File: config.mk
export PLATFORM = ihp-sg13g2
export DESIGN_NAME = icache_direct_mapped_flat
export DESIGN_NICKNAME = d
export VERILOG_FILES = /design/src/rtl/icache_direct_mapped_if.sv /design/src/rtl/icache_direct_mapped.sv /design/src/flat_wrapper.sv
export SDC_FILE = /design/constraint.sdc
export NUM_CORES = 1
export LEC_CHECK = 0
export BUFFER_PORTS_ARGS = -buffer_cell sg13g2_buf_1
export CAP_MARGIN = 15
export CORE_UTILIZATION = 30
export CTS_CLUSTER_DIAMETER = 40
export DETAILED_ROUTE_END_ITERATION = 10
export PLACE_DENSITY = 0.58
export SYNTH_ARGS = -nofsm -noshare
export SYNTH_HDL_FRONTEND = slang
export SYNTH_SLANG_ARGS = --single-unit
File: constraint.sdc
create_clock -name CLK -period 3.2 [get_ports CLK]
set_clock_uncertainty 0.05 [all_clocks]
set_input_delay 0.48 -clock CLK [delete_from_list [all_inputs] [get_ports CLK]]
set_output_delay 0.48 -clock CLK [all_outputs]
set_load 0.05 [all_outputs]
File: src/rtl/icache_direct_mapped_if.sv
// icache_direct_mapped_if: CPU fetch port plus block-wide instruction memory port.
// The cache connects through the slave modport. The fetch/memory side uses the master modport.
interface icache_direct_mapped_if #(
    parameter int ADDR_BITS = 10
);
    logic [31:0]          PC;
    logic [31:0]          INSTRUCTION;
    logic                 IBUSYWAIT;
    logic                 MEM_READ;
    logic [ADDR_BITS-5:0] MEM_ADDRESS;
    logic [127:0]         MEM_READDATA;
    logic                 MEM_BUSYWAIT;

    modport master (
        output PC, MEM_READDATA, MEM_BUSYWAIT,
        input  INSTRUCTION, IBUSYWAIT, MEM_READ, MEM_ADDRESS
    );

    modport slave (
        input  PC, MEM_READDATA, MEM_BUSYWAIT,
        output INSTRUCTION, IBUSYWAIT, MEM_READ, MEM_ADDRESS
    );
endinterface

File: src/rtl/icache_direct_mapped.sv
// icache_direct_mapped: direct-mapped, read-only instruction cache with 16-byte blocks.
// Hits are served combinationally. A miss stalls the CPU, fetches one block, and then replays as a hit.
// Optional feature: define ICACHE_STATS_EN to add the saturating HIT_COUNT/MISS_COUNT outputs.
module icache_direct_mapped #(
    parameter int ADDR_BITS  = 10,
    parameter int INDEX_BITS = 3
) (
    input  logic CLK,
    input  logic RESET,
    icache_direct_mapped_if.slave bus
`ifdef ICACHE_STATS_EN
    ,
    output logic [15:0] HIT_COUNT,
    output logic [15:0] MISS_COUNT
`endif
);
    localparam int          NUM_BLOCKS = 2 ** INDEX_BITS;
    localparam int          TAG_BITS   = ADDR_BITS - 4 - INDEX_BITS;
    localparam logic [31:0] PC_NOREQ   = 32'hFFFF_FFFC;

    typedef enum logic [1:0] {IDLE, MEMREAD, UPDATE} state_t;

    state_t                state_q, state_d;
    logic [NUM_BLOCKS-1:0] valid_q;
    logic [TAG_BITS-1:0]   tag_q  [NUM_BLOCKS];
    logic [127:0]          data_q [NUM_BLOCKS];

    logic [INDEX_BITS-1:0] pc_index;
    logic [TAG_BITS-1:0]   pc_tag;
    logic [1:0]            pc_offset;
    logic [127:0]          line;
    logic                  no_req;
    logic                  hit;

    assign pc_offset       = bus.PC[3:2];
    assign pc_index        = bus.PC[4+INDEX_BITS-1:4];
    assign pc_tag          = bus.PC[ADDR_BITS-1:4+INDEX_BITS];
    assign no_req          = (bus.PC == PC_NOREQ);
    assign hit             = !no_req && valid_q[pc_index] && (tag_q[pc_index] == pc_tag);
    assign line            = data_q[pc_index];
    assign bus.MEM_ADDRESS = bus.PC[ADDR_BITS-1:4];

    // State register. Reset abandons any in-flight fill.
    always_ff @(posedge CLK or posedge RESET) begin
        if (RESET) state_q <= IDLE;
        else       state_q <= state_d;
    end

    // Next state and outputs. During reset all outputs are held at their quiet values.
    always_comb begin
        state_d         = state_q;
        bus.MEM_READ    = 1'b0;
        bus.IBUSYWAIT   = 1'b0;
        bus.INSTRUCTION = '0;
        if (!RESET) begin
            case (state_q)
                IDLE: begin
                    if (hit) begin
                        bus.INSTRUCTION = line[32*pc_offset +: 32];
                    end else if (!no_req) begin
                        bus.IBUSYWAIT = 1'b1;
                        state_d       = MEMREAD;
                    end
                end
                MEMREAD: begin
                    bus.MEM_READ  = 1'b1;
                    bus.IBUSYWAIT = 1'b1;
                    if (!bus.MEM_BUSYWAIT) state_d = UPDATE;
                end
                UPDATE: begin
                    bus.IBUSYWAIT = 1'b1;
                    state_d       = IDLE;
                end
                default: state_d = IDLE;
            endcase
        end
    end

    // Valid bits are cleared on reset and set when a block is installed.
    always_ff @(posedge CLK or posedge RESET) begin
        if (RESET)                 valid_q           <= '0;
        else if (state_q == UPDATE) valid_q[pc_index] <= 1'b1;
    end

    // Tag and data arrays need no reset because every read is qualified by the valid bit.
    always_ff @(posedge CLK) begin
        if (state_q == UPDATE) begin
            tag_q[pc_index]  <= pc_tag;
            data_q[pc_index] <= bus.MEM_READDATA;
        end
    end

`ifdef ICACHE_STATS_EN
    logic [15:0] hit_count_q;
    logic [15:0] miss_count_q;

    // Saturating counters. A hit counts once per IDLE cycle, including the replay after a fill.
    always_ff @(posedge CLK or posedge RESET) begin
        if (RESET) begin
            hit_count_q  <= '0;
            miss_count_q <= '0;
        end else if (state_q == IDLE) begin
            if (hit && hit_count_q != '1) hit_count_q <= hit_count_q + 16'd1;
            if (state_d == MEMREAD && miss_count_q != '1) miss_count_q <= miss_count_q + 16'd1;
        end
    end

    assign HIT_COUNT  = hit_count_q;
    assign MISS_COUNT = miss_count_q;
`endif
endmodule
File: src/flat_wrapper.sv
// flat-port wrapper written by rule: the top's interface ports become plain ports
module icache_direct_mapped_flat 
#(
    parameter int ADDR_BITS  = 10,
    parameter int INDEX_BITS = 3
)
  (CLK, RESET, bus_PC, bus_MEM_READDATA, bus_MEM_BUSYWAIT, bus_INSTRUCTION, bus_IBUSYWAIT, bus_MEM_READ, bus_MEM_ADDRESS);
  icache_direct_mapped_if #(.ADDR_BITS(ADDR_BITS)) bus_i ();
  input  logic CLK;
  input  logic RESET;
  input wire logic [$bits(bus_i.PC)-1:0] bus_PC;
  input wire logic [$bits(bus_i.MEM_READDATA)-1:0] bus_MEM_READDATA;
  input wire logic [$bits(bus_i.MEM_BUSYWAIT)-1:0] bus_MEM_BUSYWAIT;
  output wire logic [$bits(bus_i.INSTRUCTION)-1:0] bus_INSTRUCTION;
  output wire logic [$bits(bus_i.IBUSYWAIT)-1:0] bus_IBUSYWAIT;
  output wire logic [$bits(bus_i.MEM_READ)-1:0] bus_MEM_READ;
  output wire logic [$bits(bus_i.MEM_ADDRESS)-1:0] bus_MEM_ADDRESS;
  assign bus_i.PC = bus_PC;
  assign bus_i.MEM_READDATA = bus_MEM_READDATA;
  assign bus_i.MEM_BUSYWAIT = bus_MEM_BUSYWAIT;
  assign bus_INSTRUCTION = bus_i.INSTRUCTION;
  assign bus_IBUSYWAIT = bus_i.IBUSYWAIT;
  assign bus_MEM_READ = bus_i.MEM_READ;
  assign bus_MEM_ADDRESS = bus_i.MEM_ADDRESS;
  icache_direct_mapped #(.ADDR_BITS(ADDR_BITS), .INDEX_BITS(INDEX_BITS)) u_core (.CLK(CLK), .RESET(RESET), .bus(bus_i));
endmodule
* After elaboration in Yosys (flattened, before gate mapping) *
Memory sizes are Yosys's and may differ from the RTL's.
Index checks and enable logic that the tools add are counted.

storage, ports and cells
  bits in registers = 10
  bits in latches = 0
  RAM bits = 1048
  memory bits (read-only) = 0
  input bits = 163
  word-level logic and storage cells = 42
  memories = 2

memories
  name           depth  bits a word  read ports  clocked after Yosys merged registers in  write ports  line                        RTL
  u_core.data_q  8      128          1           0                                        1            icache_direct_mapped.sv:26  logic [127:0] data_q [NUM_BLOCKS];
  u_core.tag_q   8      3            1           0                                        1            icache_direct_mapped.sv:25  logic [TAG_BITS-1:0] tag_q [NUM_BLOCKS];

operators by class
  $add $sub $neg = 0
  $mul = 0
  divide/modulo/power cells = 0
  $lt $le $gt $ge = 2
  equality and inequality tests = 7
  shift operators = 1
  muxes and demuxes = 19
  bitwise operators = 2
  reductions and logical operators = 7

operators with widths
  cell                                                                    count
  128-bit by 8-bit indexed part select with 32-bit output                 1
  32-bit two-way mux                                                      3
  32-bit equality test (second input constant)                            1
  1-bit two-way mux                                                       9
  8-bit OR                                                                1
  2-bit two-way mux                                                       3
  2-bit != test (second input constant)                                   3
  3-bit by 4-bit < comparator with 1-bit output (second input constant)   1
  2-bit one-hot mux with 2 select lines                                   1
  4-bit AND reduction                                                     1
  1-bit binary-select mux with 3-bit select                               1
  1-bit demux with 3-bit select                                           1
  3-bit equality test                                                     1
  3-bit by 1-bit >= comparator with 1-bit output (second input constant)  1
  1-bit logical AND                                                       3
  2-bit by 1-bit equality test with 1-bit output (second input constant)  1
  2-bit equality test (second input constant)                             1
  2-bit zero test                                                         1
  1-bit one-hot mux with 2 select lines                                   1
  2-bit OR reduction                                                      1
  1-bit zero test                                                         1
  1-bit inverter                                                          1

* Longest topological paths before layout *
Gate-level depths: netlist of the first run.

  depth in word-level cells = 7
  mapped depth = 12
  mapped depth without buffers = 7

* Worst setup path after synthesis of the first run *
Ideal clock, no wire load.

  path type = input-to-output
  from = input bus_PC[4]
  to = output bus_INSTRUCTION[14]
  arrival = 1826 ps
  data required time = 2670 ps
  slack = 844 ps
  stages on the path = 10
  path buffers = 3
  cells stage by stage = buf_8 -> buf_8 -> mux2_1 -> mux2_1 -> a221oi_1 -> xnor2_1 -> nor2_1 -> nand3_1 -> buf_4 -> a221oi_1

between the ends
  cells in the longest elaborated chain, start to end = 7

ends and longest elaborated chain
  element                                                                          line                        RTL
  start, declared                                                                  flat_wrapper.sv:11          input wire logic [$bits(bus_i.PC)-1:0] bus_PC;
  parallel branches: the longest is 4 deep, another holds memory read 8 x 128 bit  -
  32-bit two-way mux (*)                                                           icache_direct_mapped.sv:58  if (hit) begin
  32-bit two-way mux (*)                                                           icache_direct_mapped.sv:56  case (state_q)
  32-bit two-way mux (*)                                                           icache_direct_mapped.sv:55  if (!RESET) begin
  end, declared                                                                    flat_wrapper.sv:14          output wire logic [$bits(bus_i.INSTRUCTION)-1:0] bus_INSTRUCTION;

Mark *: on every way between the ends. The select of a mux whose other input is x is not followed.

* Final worst setup path of the first run *
Same ends and word-level chain as after synthesis.

==> results.json, run 1 <==
{
  "start_util_pct": 30.10,
  "setup_violations": 0,
  "reg2regPathDepth": 6,
  "die_w_um": 588.3,
  "clockRootBuffer": "buf_16",
  "dp_hpwl_mm": 171.0,
  "cp-end-kind": "output pin",
  "clkTransAtPathRegs_ns": 0.02,
  "p_per_area_nw_per_um2": 431.3,
  "fin_crit_ns": 3.048,
  "hold_violations": 0,
  "area_growth_pct": 24.63,
  "globalplace.congestion": 0.4600,
  "die_area_um2": 346100,
  "clk_path_buf_depth": 4,
  "routedWlPerCell_um": 41.27,
  "clk_latency_ns": 0.44,
  "rr_endpoint": "u_core.data_q[6][56]$_DFFE_PP_",
  "placed_area_um2": 100600,
  "maxCapViolCount": 0,
  "status": "finished, violations left",
  "hp-class": "input pin to register",
  "r2r_start": "u_core.state_q[1]$_DFFE_PP0P_",
  "grt_util_metal4_pct": 0.3067,
  "dp.cells": 5048,
  "finalInstanceArea_um2": 114500,
  "path_class": "input pin to output pin",
  "cp_cell_sequence": "buf_1 > buf_8 > buf_8 > and2_1 > buf_1 > buf_1 > a221oi_1 > a21oi_1 > o21ai_1 > and2_1 > a221oi_1 > buf_1 > buf_8",
  "antenna_left": 0,
  "synthMuxAreaShare_pct": 27.14,
  "remaining_drc_errors": 0,
  "min_to": "u_core.state_q[1]$_DFFE_PP0P_",
  "drv_fanout": 1,
  "yosys.area_share.xor_xnor_pct": 0.04741,
  "startpoint_type": "input pin",
  "ys_seq_area_share_pct": 56.43,
  "crit_required_ns": 2.67,
  "max_stage_delay_ns": 0.27,
  "stdcell_count": 5456,
  "h-tree-depth": 5,
  "cts_tree": "built",
  "min_path_cells": 3,
  "violations": "fanout limit",
  "final_cell_mix": "mux2_1 (1256), dfrbpq_1 (1058), tiehi (1048)",
  "first_pass_iters": 5,
  "io_pins": 203,
  "synthCells": 3691,
  "num_rows": 146,
  "grt_first_pass_wirelength_mm": 315.7,
  "drive_gt1_share_pct": 12.48,
  "cp_num_buf_inv": 7,
  "die_h_um": 588.3,
  "power_leakage_nw": 12790,
  "crit_top_cell": "buf_1",
  "grt_use_metal3_pct": 14.42,
  "ir_worst_vdd_mv": 8.825,
  "grt_max_degree": 17,
  "synth_largest_area_cell": "dfrbpq_1",
  "netlist.area_leader.share_pct": 56.43,
  "final_common_cell": "mux2_1",
  "worst_pin_slew_ns": 0.7921,
  "relSlewSlack_pct": 68.41,
  "grt_use_metal2_pct": 18.42,
  "n_tap_cell": 0,
  "vias": 32880,
  "rsz0062_at_grt": "no",
  "yosys.area_share.simple_pct": 2.819,
  "synth-compound-area-share_pct": 6.801,
  "gr-total-overflow": 0,
  "synth_comb_area_leader": "multiplexers",
  "ys_ff_latch": 1058,
  "fmax_mhz": 328.0,
  "portBuffers": 202,
  "synth_area_leaders": "dfrbpq_1 (56%), mux2_1 (25%), buf_8 (2.9%)",
  "cts_buffers": 249,
  "clock_sinks": 1058,
  "ff2ff_setup_slack_ns": 0.95,
  "syn_area_per_cell_um2": 24.89,
  "track_usage_pct": 8.214,
  "grt_pass1_vias": 35780,
  "hold_path_startpoint": "bus_MEM_BUSYWAIT",
  "finalWirelength_mm": 225.2,
  "synth_cell_types": 39,
  "antenna_found_initial": 25,
  "cpLargestDelayFamily": "buffers and inverters",
  "nNetsFinal": 5463,
  "core_um2": 305200,
  "finalCritPeriodShare_pct": 95.26,
  "drtIter0Drc": 1511,
  "cp_max_fo": 8,
  "arrival_ns": 2.52,
  "crit_slowest_cell": "and2_1",
  "grt-busiest-layer": "Metal2",
  "synth-warning-count": 1,
  "via_per_inst": 6.026,
  "drv_slew": 0,
  "syn-cell-area_um2": 91850
}
[report_power, final]
part / internal, mW / switching (mW)
clock network: 13.2 / 5.37
logic: 3.19 / 2.09
registers: 24.0 / 1.54
[routing by layer]
metal | wire, um | share of wire, %
Metal2 | 112300 | 50
Metal3 | 107800 | 48
Metal4 | 4699 | 2.1
Metal5 | 371 | 0.16
[area by class of cell]
type | instances | area (um2)
clock buffers | 301 | 13070
repair buffers | 754 | 7229
flip-flops and latches | 1058 | 51830
multi-input cells | 2166 | 33820
diodes | 1 | 5.443
fillers | 18340 | 190700
tie cells | 1048 | 7606
clock inverters | 105 | 787.5
inverters | 23 | 130.6
[logic make-up after synthesis]
kind of cell	Yosys count
xor gates and xnor gates	3
DFF	1058
muxes	1312
and+or+nand+nor	287
buffers and inverters	466
other	1
AOI/OAI and AO/OA	564
[per-stage QoR]
| stage | total power, mW | worst slack (ns) | hold slack (ns) | TNS (ns) | utilization, % |
|---|---|---|---|---|---|
| final | 49.38 | 0.1516 | 0.2132 | 0 | 37.51 |
| after floorplan | 29.16 | 0.8435 | 0.2126 | 0 | - |
| after CTS | 49.44 | 0.03648 | 0.1028 | 0 | 37.50 |
| after global placement | 30.70 | -0.04469 | 0.2233 | -0.04469 | 32.96 |
| after detailed placement | 30.85 | -0.03558 | 0.2253 | -0.03558 | 32.96 |
| after global routing | 50.78 | 0.01984 | 0.1387 | 0 | 37.51 |
[cell usage after synthesis]
cell and number:
nor2_1 71, nand3_1 23, and3_2 1, nor2b_1 11, buf_8 113, nor3_1 18, nand2b_1 22, nor3_2 1
inv_1 21, a221oi_1 116, nor2_2 12, mux2_1 1256, nand4_1 14, and4_1 1, buf_16 7, dfrbpq_1 1058
nand2_1 34, or3_1 2, and3_1 2, nor2b_2 8, nor4_1 2, a22oi_1 199, nor4_2 3, a21o_1 19
or4_1 1, buf_2 86, inv_2 2, tiehi 1, o21ai_1 105, or2_1 31, buf_1 155, mux4_1 56
a21oi_1 111, xnor2_1 2, xor2_1 1, nand3b_1 6, a21oi_2 14, and2_1 24, buf_4 82
[worst min-delay path: stages]
cell and delay, ns:
buf_1 0.06, nor4_1 0.04, a21o_1 0.07
[worst max-delay path by stage]
stage	slack, ns	cells past startpoint	endpoint	startpoint
finish	0.15	13	bus_INSTRUCTION[14]	bus_PC[4]
global route	0.02	13	bus_INSTRUCTION[14]	bus_PC[4]
CTS	0.04	11	bus_INSTRUCTION[21]	bus_PC[5]
detailed placement	-0.04	12	bus_INSTRUCTION[5]	bus_PC[5]
global placement	-0.04	12	bus_INSTRUCTION[5]	bus_PC[5]
floorplan	0.84	10	bus_INSTRUCTION[14]	bus_PC[4]
[repair_timing]
item | 4_1_cts | 5_1_grt
cloned | 0 | 0
setup buffers | 0 | 1
hold buffers | 0 | 0
pin swaps | 0 | 1
resized for setup | 1 | 4
endpoints found under the setup margin | 1 | 10
[flip-flops by register name, summed over array words and instances (netlist names)]
register / flops
u_core.valid_q: 8
u_core.tag_q: 24
u_core.data_q: 1024
u_core.state_q: 2
(Power assumes the default switching activity.)
==> run 2, diff against run 1 <==
--- a/config.mk
+++ b/config.mk
@@ -7,10 +7,10 @@
 export LEC_CHECK = 0
 export BUFFER_PORTS_ARGS = -buffer_cell sg13g2_buf_1
 export CAP_MARGIN = 15
-export CORE_UTILIZATION = 30
+export CORE_UTILIZATION = 46
 export CTS_CLUSTER_DIAMETER = 40
 export DETAILED_ROUTE_END_ITERATION = 10
-export PLACE_DENSITY = 0.58
+export PLACE_DENSITY = 0.77
 export SYNTH_ARGS = -nofsm -noshare
 export SYNTH_HDL_FRONTEND = slang
 export SYNTH_SLANG_ARGS = --single-unit
==> run 2 against run 1 <==
Routed wire length fell by 6.5%. Non-clock buffer count fell by 20. The flow still finishes with violations (fanout limit). Critical endpoint is now bus_INSTRUCTION[2]. Total power fell by 1.4%. Setup slack got worse by 0.025 ns. Largest cell class unchanged. Die area fell by 33%. Utilization rose by 20 points. Critical path depth fell by 1. Register-to-register slack improved by 0.04 ns. Global-route usage rose by 3.3 points. First-iteration DRC count rose by 35%. Count of clock-buffer cells in the layout fell by 11.
==> results.json, run 2 (synthesis results as in run 1) <==
{
  "routedWlPerCell_um": 38.90,
  "hold_violations": 0,
  "hold_path_startpoint": "bus_MEM_BUSYWAIT",
  "setup_violations": 0,
  "clockRootBuffer": "buf_16",
  "via_per_inst": 6.330,
  "relSlewSlack_pct": 71.97,
  "die_w_um": 481.9,
  "reg2regPathDepth": 8,
  "start_util_pct": 46.53,
  "max_stage_delay_ns": 0.26,
  "track_usage_pct": 11.49,
  "status": "finished, violations left",
  "hold_slack_ns": 0.2199,
  "vias": 34250,
  "final_cell_mix": "mux2_1 (1256), dfrbpq_1 (1058), tiehi (1048)",
  "largest_reg_flops": 1024,
  "r2r_start": "u_core.state_q[0]$_DFFE_PP0P_",
  "hp-class": "input pin to register",
  "clock_sinks": 1058,
  "core_um2": 197400,
  "grt_first_pass_wirelength_mm": 303.1,
  "n_tap_cell": 0,
  "drv_fanout": 1,
  "antenna_found_initial": 6,
  "grt_pass1_vias": 35950,
  "portBuffers": 202,
  "cp_max_fo": 8,
  "clk_latency_ns": 0.42,
  "drtIter0Drc": 2042,
  "cts_buffers": 238,
  "final_common_cell": "mux2_1",
  "ff2ff_setup_slack_ns": 0.99,
  "area_growth_pct": 23.56,
  "startpoint_type": "input pin",
  "ir_worst_vdd_mv": 9.195,
  "h-tree-depth": 5,
  "p_per_area_nw_per_um2": 429.1,
  "min_to": "u_core.state_q[1]$_DFFE_PP0P_",
  "grt_max_degree": 17,
  "rr_endpoint": "u_core.data_q[2][32]$_DFFE_PP_",
  "cp_cell_sequence": "buf_1 > buf_8 > buf_1 > nor2b_1 > buf_1 > buf_1 > a22oi_1 > nand2b_1 > o21ai_1 > mux4_1 > nor2b_2 > buf_8",
  "reg.largest.list": "u_core.data_q x1024, u_core.tag_q x24, u_core.valid_q x8",
  "min_path_cells": 3,
  "finalCritPeriodShare_pct": 96.04,
  "fin_setup_tns_ns": 0,
  "antenna_left": 0,
  "post_cts.repair.setup_buffers": 0,
  "die_area_um2": 232200,
  "remaining_drc_errors": 0,
  "nNetsFinal": 5432,
  "io_pins": 203,
  "arrival_ns": 2.54,
  "maxCapViolCount": 0,
  "crit_slowest_cell": "mux4_1",
  "globalplace.congestion": 0.4702,
  "drive_gt1_share_pct": 11.24,
  "rsz0062_at_grt": "no",
  "worst_pin_slew_ns": 0.7028,
  "first_pass_iters": 5,
  "regMostFlops": "u_core.data_q",
  "dp_hpwl_mm": 156.5,
  "clkTransAtPathRegs_ns": 0.02,
  "power_leakage_nw": 6229,
  "crit_top_cell": "buf_1",
  "fill_cells": 9341,
  "clk_path_buf_depth": 4,
  "crit_required_ns": 2.67,
  "cp-end-kind": "output pin",
  "fmax_mhz": 325.4,
  "gr-total-overflow": 0,
  "hold_buffers": 0,
  "die_h_um": 481.9,
  "utilization_pct": 57.49,
  "fin_crit_ns": 3.073,
  "drv_slew": 0,
  "cts_tree": "built",
  "cts_resized": 0,
  "violations": "fanout limit",
  "finalWirelength_mm": 210.5,
  "path_class": "input pin to output pin",
  "num_rows": 117
}
[run 2: cell types whose count changed in the layout (fill, tap and decap cells not counted), sizes merged]
| cell | previous run | this run |
|---|---|---|
| antennanp | 1 | 3 |
| inv | 128 | 112 |
| buf | 1055 | 1024 |
[run 2: final cells by class]
type	count	area, um2	area share [%]
multi-input cells	2166	33810	29.79
repair buffers	734	6918	6.096
inverters	23	128.8	0.1135
tie cells	1048	7606	6.702
clock inverters	89	685.8	0.6043
diodes	3	16.33	0.01439
clock buffers	290	12500	11.01
flip-flops and latches	1058	51830	45.67
[run 2: critical path: cells and delay by family]
kind / cells / cell delay (ns)
AND/OR/NAND/NOR: 3 / 0.50
multiplexers: 1 / 0.26
buffers and inverters: 6 / 1.05
AO/OA/AOI/OAI: 2 / 0.24
[run 2: worst max path at each step]
stage | startpoint | end | cells after the start
global route | bus_PC[5] | bus_INSTRUCTION[2] | 12
CTS | bus_PC[6] | bus_INSTRUCTION[2] | 10
global placement | bus_PC[5] | bus_INSTRUCTION[20] | 14
floorplan | bus_PC[4] | bus_INSTRUCTION[14] | 10
detailed placement | bus_PC[6] | u_core.data_q[3][125]$_DFFE_PP_ | 10
finish | bus_PC[5] | bus_INSTRUCTION[2] | 12
[run 2: power by group]
| group | total, mW | internal [mW] | switching, mW |
|---|---|---|---|
| logic | 5.27 | 3.17 | 2.10 |
| clock network | 17.8 | 12.6 | 5.20 |
| registers | 25.6 | 24.0 | 1.63 |
[run 2: per-layer routing]
metal	wire length, um	GRT usage [%]	up-vias
Metal5	235	0.02054	-
Metal4	9011	0.3778	24
Metal3	96920	19.19	1110
Metal2	104300	27.02	16400
Metal1	-	-	16720
[run 2: stage by stage]
step | power, mW | area (um2) | std cells | setup WS (ns)
after floorplan | 29.16 | 99450 | 4738 | 0.8435
after global placement | 30.50 | 100300 | 5029 | 0.1360
after detailed placement | 30.76 | 100300 | 5029 | 0.1601
after CTS | 48.57 | 113500 | 5408 | 0.1193
after global routing | 49.91 | 113500 | 5411 | 0.0007723
final | 48.70 | 113500 | 5411 | 0.1266
==> run 3, diff against run 2 <==
==> constraint.sdc (replaced) <==
create_clock -name CLK -period 3.22 [get_ports CLK]
set_clock_uncertainty 0.05 [all_clocks]
set_input_delay 0.483 -clock CLK [delete_from_list [all_inputs] [get_ports CLK]]
set_output_delay 0.483 -clock CLK [all_outputs]
set_load 0.05 [all_outputs]
==> run 3 against run 2 <==
The flow still finishes with violations (fanout limit). Count of clock-buffer cells in the layout fell by 9. Via count barely moved. Setup slack improved by 0.030 ns. Total power fell by 1.8%. Clock power fell by 3%. Register-to-register slack improved by 0.23 ns. Combinational power barely moved. Critical path type unchanged.
==> results.json, run 3 (synthesis results as in run 1) <==
{
  "gr-total-overflow": 0,
  "ff2ff_setup_slack_ns": 1.22,
  "cp-end-kind": "output pin",
  "globalplace.congestion": 0.4730,
  "status": "finished, violations left",
  "startpoint_type": "input pin",
  "cts_buffers": 226,
  "cts_resized": 0,
  "core_um2": 197400,
  "dp_hpwl_mm": 155.7,
  "dp.cells": 5022,
  "clockRootBuffer": "buf_16",
  "clock_sinks": 1058,
  "antenna_found_initial": 8,
  "vias": 34240,
  "post_cts.repair.setup_buffers": 0,
  "drv_fanout": 1,
  "setup_violations": 0,
  "hold_violations": 0,
  "via_per_inst": 6.345,
  "clk_latency_ns": 0.42,
  "final_cell_mix": "mux2_1 (1256), dfrbpq_1 (1058), tiehi (1048)",
  "fin_ws_ns": 0.1561,
  "cts_tree": "built",
  "io_pins": 203,
  "fill_cells": 9410,
  "start_util_pct": 46.53,
  "wl_metal4_mm": 8.908,
  "maxCapViolCount": 0,
  "drive_gt1_share_pct": 11.55,
  "die_area_um2": 232200,
  "area_growth_pct": 23.13,
  "hold_buffers": 0,
  "clkTransAtPathRegs_ns": 0.02,
  "die_w_um": 481.9,
  "stdcell_count": 5396,
  "ir_worst_vdd_mv": 11.20,
  "hold_slack_ns": 0.2260,
  "grt_pass1_vias": 35740,
  "track_usage_pct": 11.42,
  "power_leakage_nw": 6233,
  "antenna_left": 0,
  "violations": "fanout limit",
  "finalWirelength_mm": 209.3,
  "drtIter0Drc": 2254,
  "routedWlPerCell_um": 38.79,
  "arrival_ns": 2.53,
  "largest_reg_flops": 1024,
  "num_rows": 117,
  "relSlewSlack_pct": 69.29,
  "remaining_drc_errors": 0,
  "fin_crit_ns": 3.064,
  "final_common_cell": "mux2_1",
  "fmax_mhz": 326.4,
  "grt_first_pass_wirelength_mm": 301.0,
  "path_class": "input pin to output pin",
  "drv_slew": 0,
  "die_h_um": 481.9,
  "reg.largest.list": "u_core.data_q x1024, u_core.tag_q x24, u_core.valid_q x8",
  "crit_required_ns": 2.69,
  "worst_pin_slew_ns": 0.7701,
  "finalCritPeriodShare_pct": 95.15,
  "post-place-ws_ns": 0.1979,
  "first_pass_iters": 5,
  "metal3WireLength_mm": 96.35,
  "grt_max_degree": 17,
  "p_per_area_nw_per_um2": 423.0,
  "n_tap_cell": 0,
  "wl_metal2_mm": 103.1,
  "portBuffers": 202,
  "clk_path_buf_depth": 4,
  "regMostFlops": "u_core.data_q",
  "nNetsFinal": 5413,
  "rsz0062_at_grt": "no",
  "h-tree-depth": 5,
  "cp_max_fo": 7,
  "hp-class": "input pin to register",
  "fin_setup_tns_ns": 0
}
-- run 3: through the flow --
stage | instance area [um2] | power, mW | utilization, %
floorplan | 99450 | 28.98 | -
global placement | 100300 | 30.32 | 50.82
detailed placement | 100300 | 30.58 | 50.82
CTS | 113100 | 47.71 | 57.28
global route | 113100 | 49.06 | 57.29
finish | 113100 | 47.84 | 57.29
-- run 3: area by class of cell --
cell class,count,area [um2],share of cell area (%)
multi-input combinational,2166,33810,29.89
clock inverter,91,645.9,0.5711
tie,1048,7606,6.725
antenna,2,10.89,0.009625
sequential,1058,51830,45.83
inverter,23,128.8,0.1139
clock buffer,281,12110,10.71
timing repair buffer,727,6956,6.151
-- run 3: where the power goes --
| group | total (mW) | switching (mW) | internal [mW] |
|---|---|---|---|
| logic | 5.25 | 2.10 | 3.15 |
| registers | 25.4 | 1.61 | 23.8 |
| clock network | 17.2 | 5.02 | 12.1 |
-- run 3: path summary, 6_finish.rpt --
path                                                    start                              to  cells after the start
worst max register to register  u_core.state_q[0]$_DFFE_PP0P_  u_core.data_q[0][70]$_DFFE_PP_                      8
min in group asynchronous                               RESET   u_core.state_q[0]$_DFFE_PP0P_                      2
max in group asynchronous                               RESET   u_core.valid_q[7]$_DFFE_PP0P_                      3
worst min-delay path                         bus_MEM_BUSYWAIT   u_core.state_q[1]$_DFFE_PP0P_                      3
worst min register to register  u_core.valid_q[1]$_DFFE_PP0P_   u_core.valid_q[1]$_DFFE_PP0P_                      1
worst max-delay path                                bus_PC[5]              bus_INSTRUCTION[7]                     11
-- run 3: critical path: stages --
cell,delay (ns)
buf_1,0.19
buf_2,0.16
and2_1,0.24
buf_1,0.30
buf_1,0.31
a22oi_1,0.17
o21ai_1,0.15
or2_1,0.11
nand3_1,0.14
a21oi_2,0.15
buf_8,0.12
-- run 3: per-layer routing --
layer / share of wire [%] / vias to the layer above / GRT usage, %
Metal1: - / 16660 / -
Metal4: 4.3 / 40 / 0.3885
Metal5: 0.46 / - / 0.1408
Metal3: 46 / 1090 / 19.02
Metal2: 49 / 16450 / 26.77
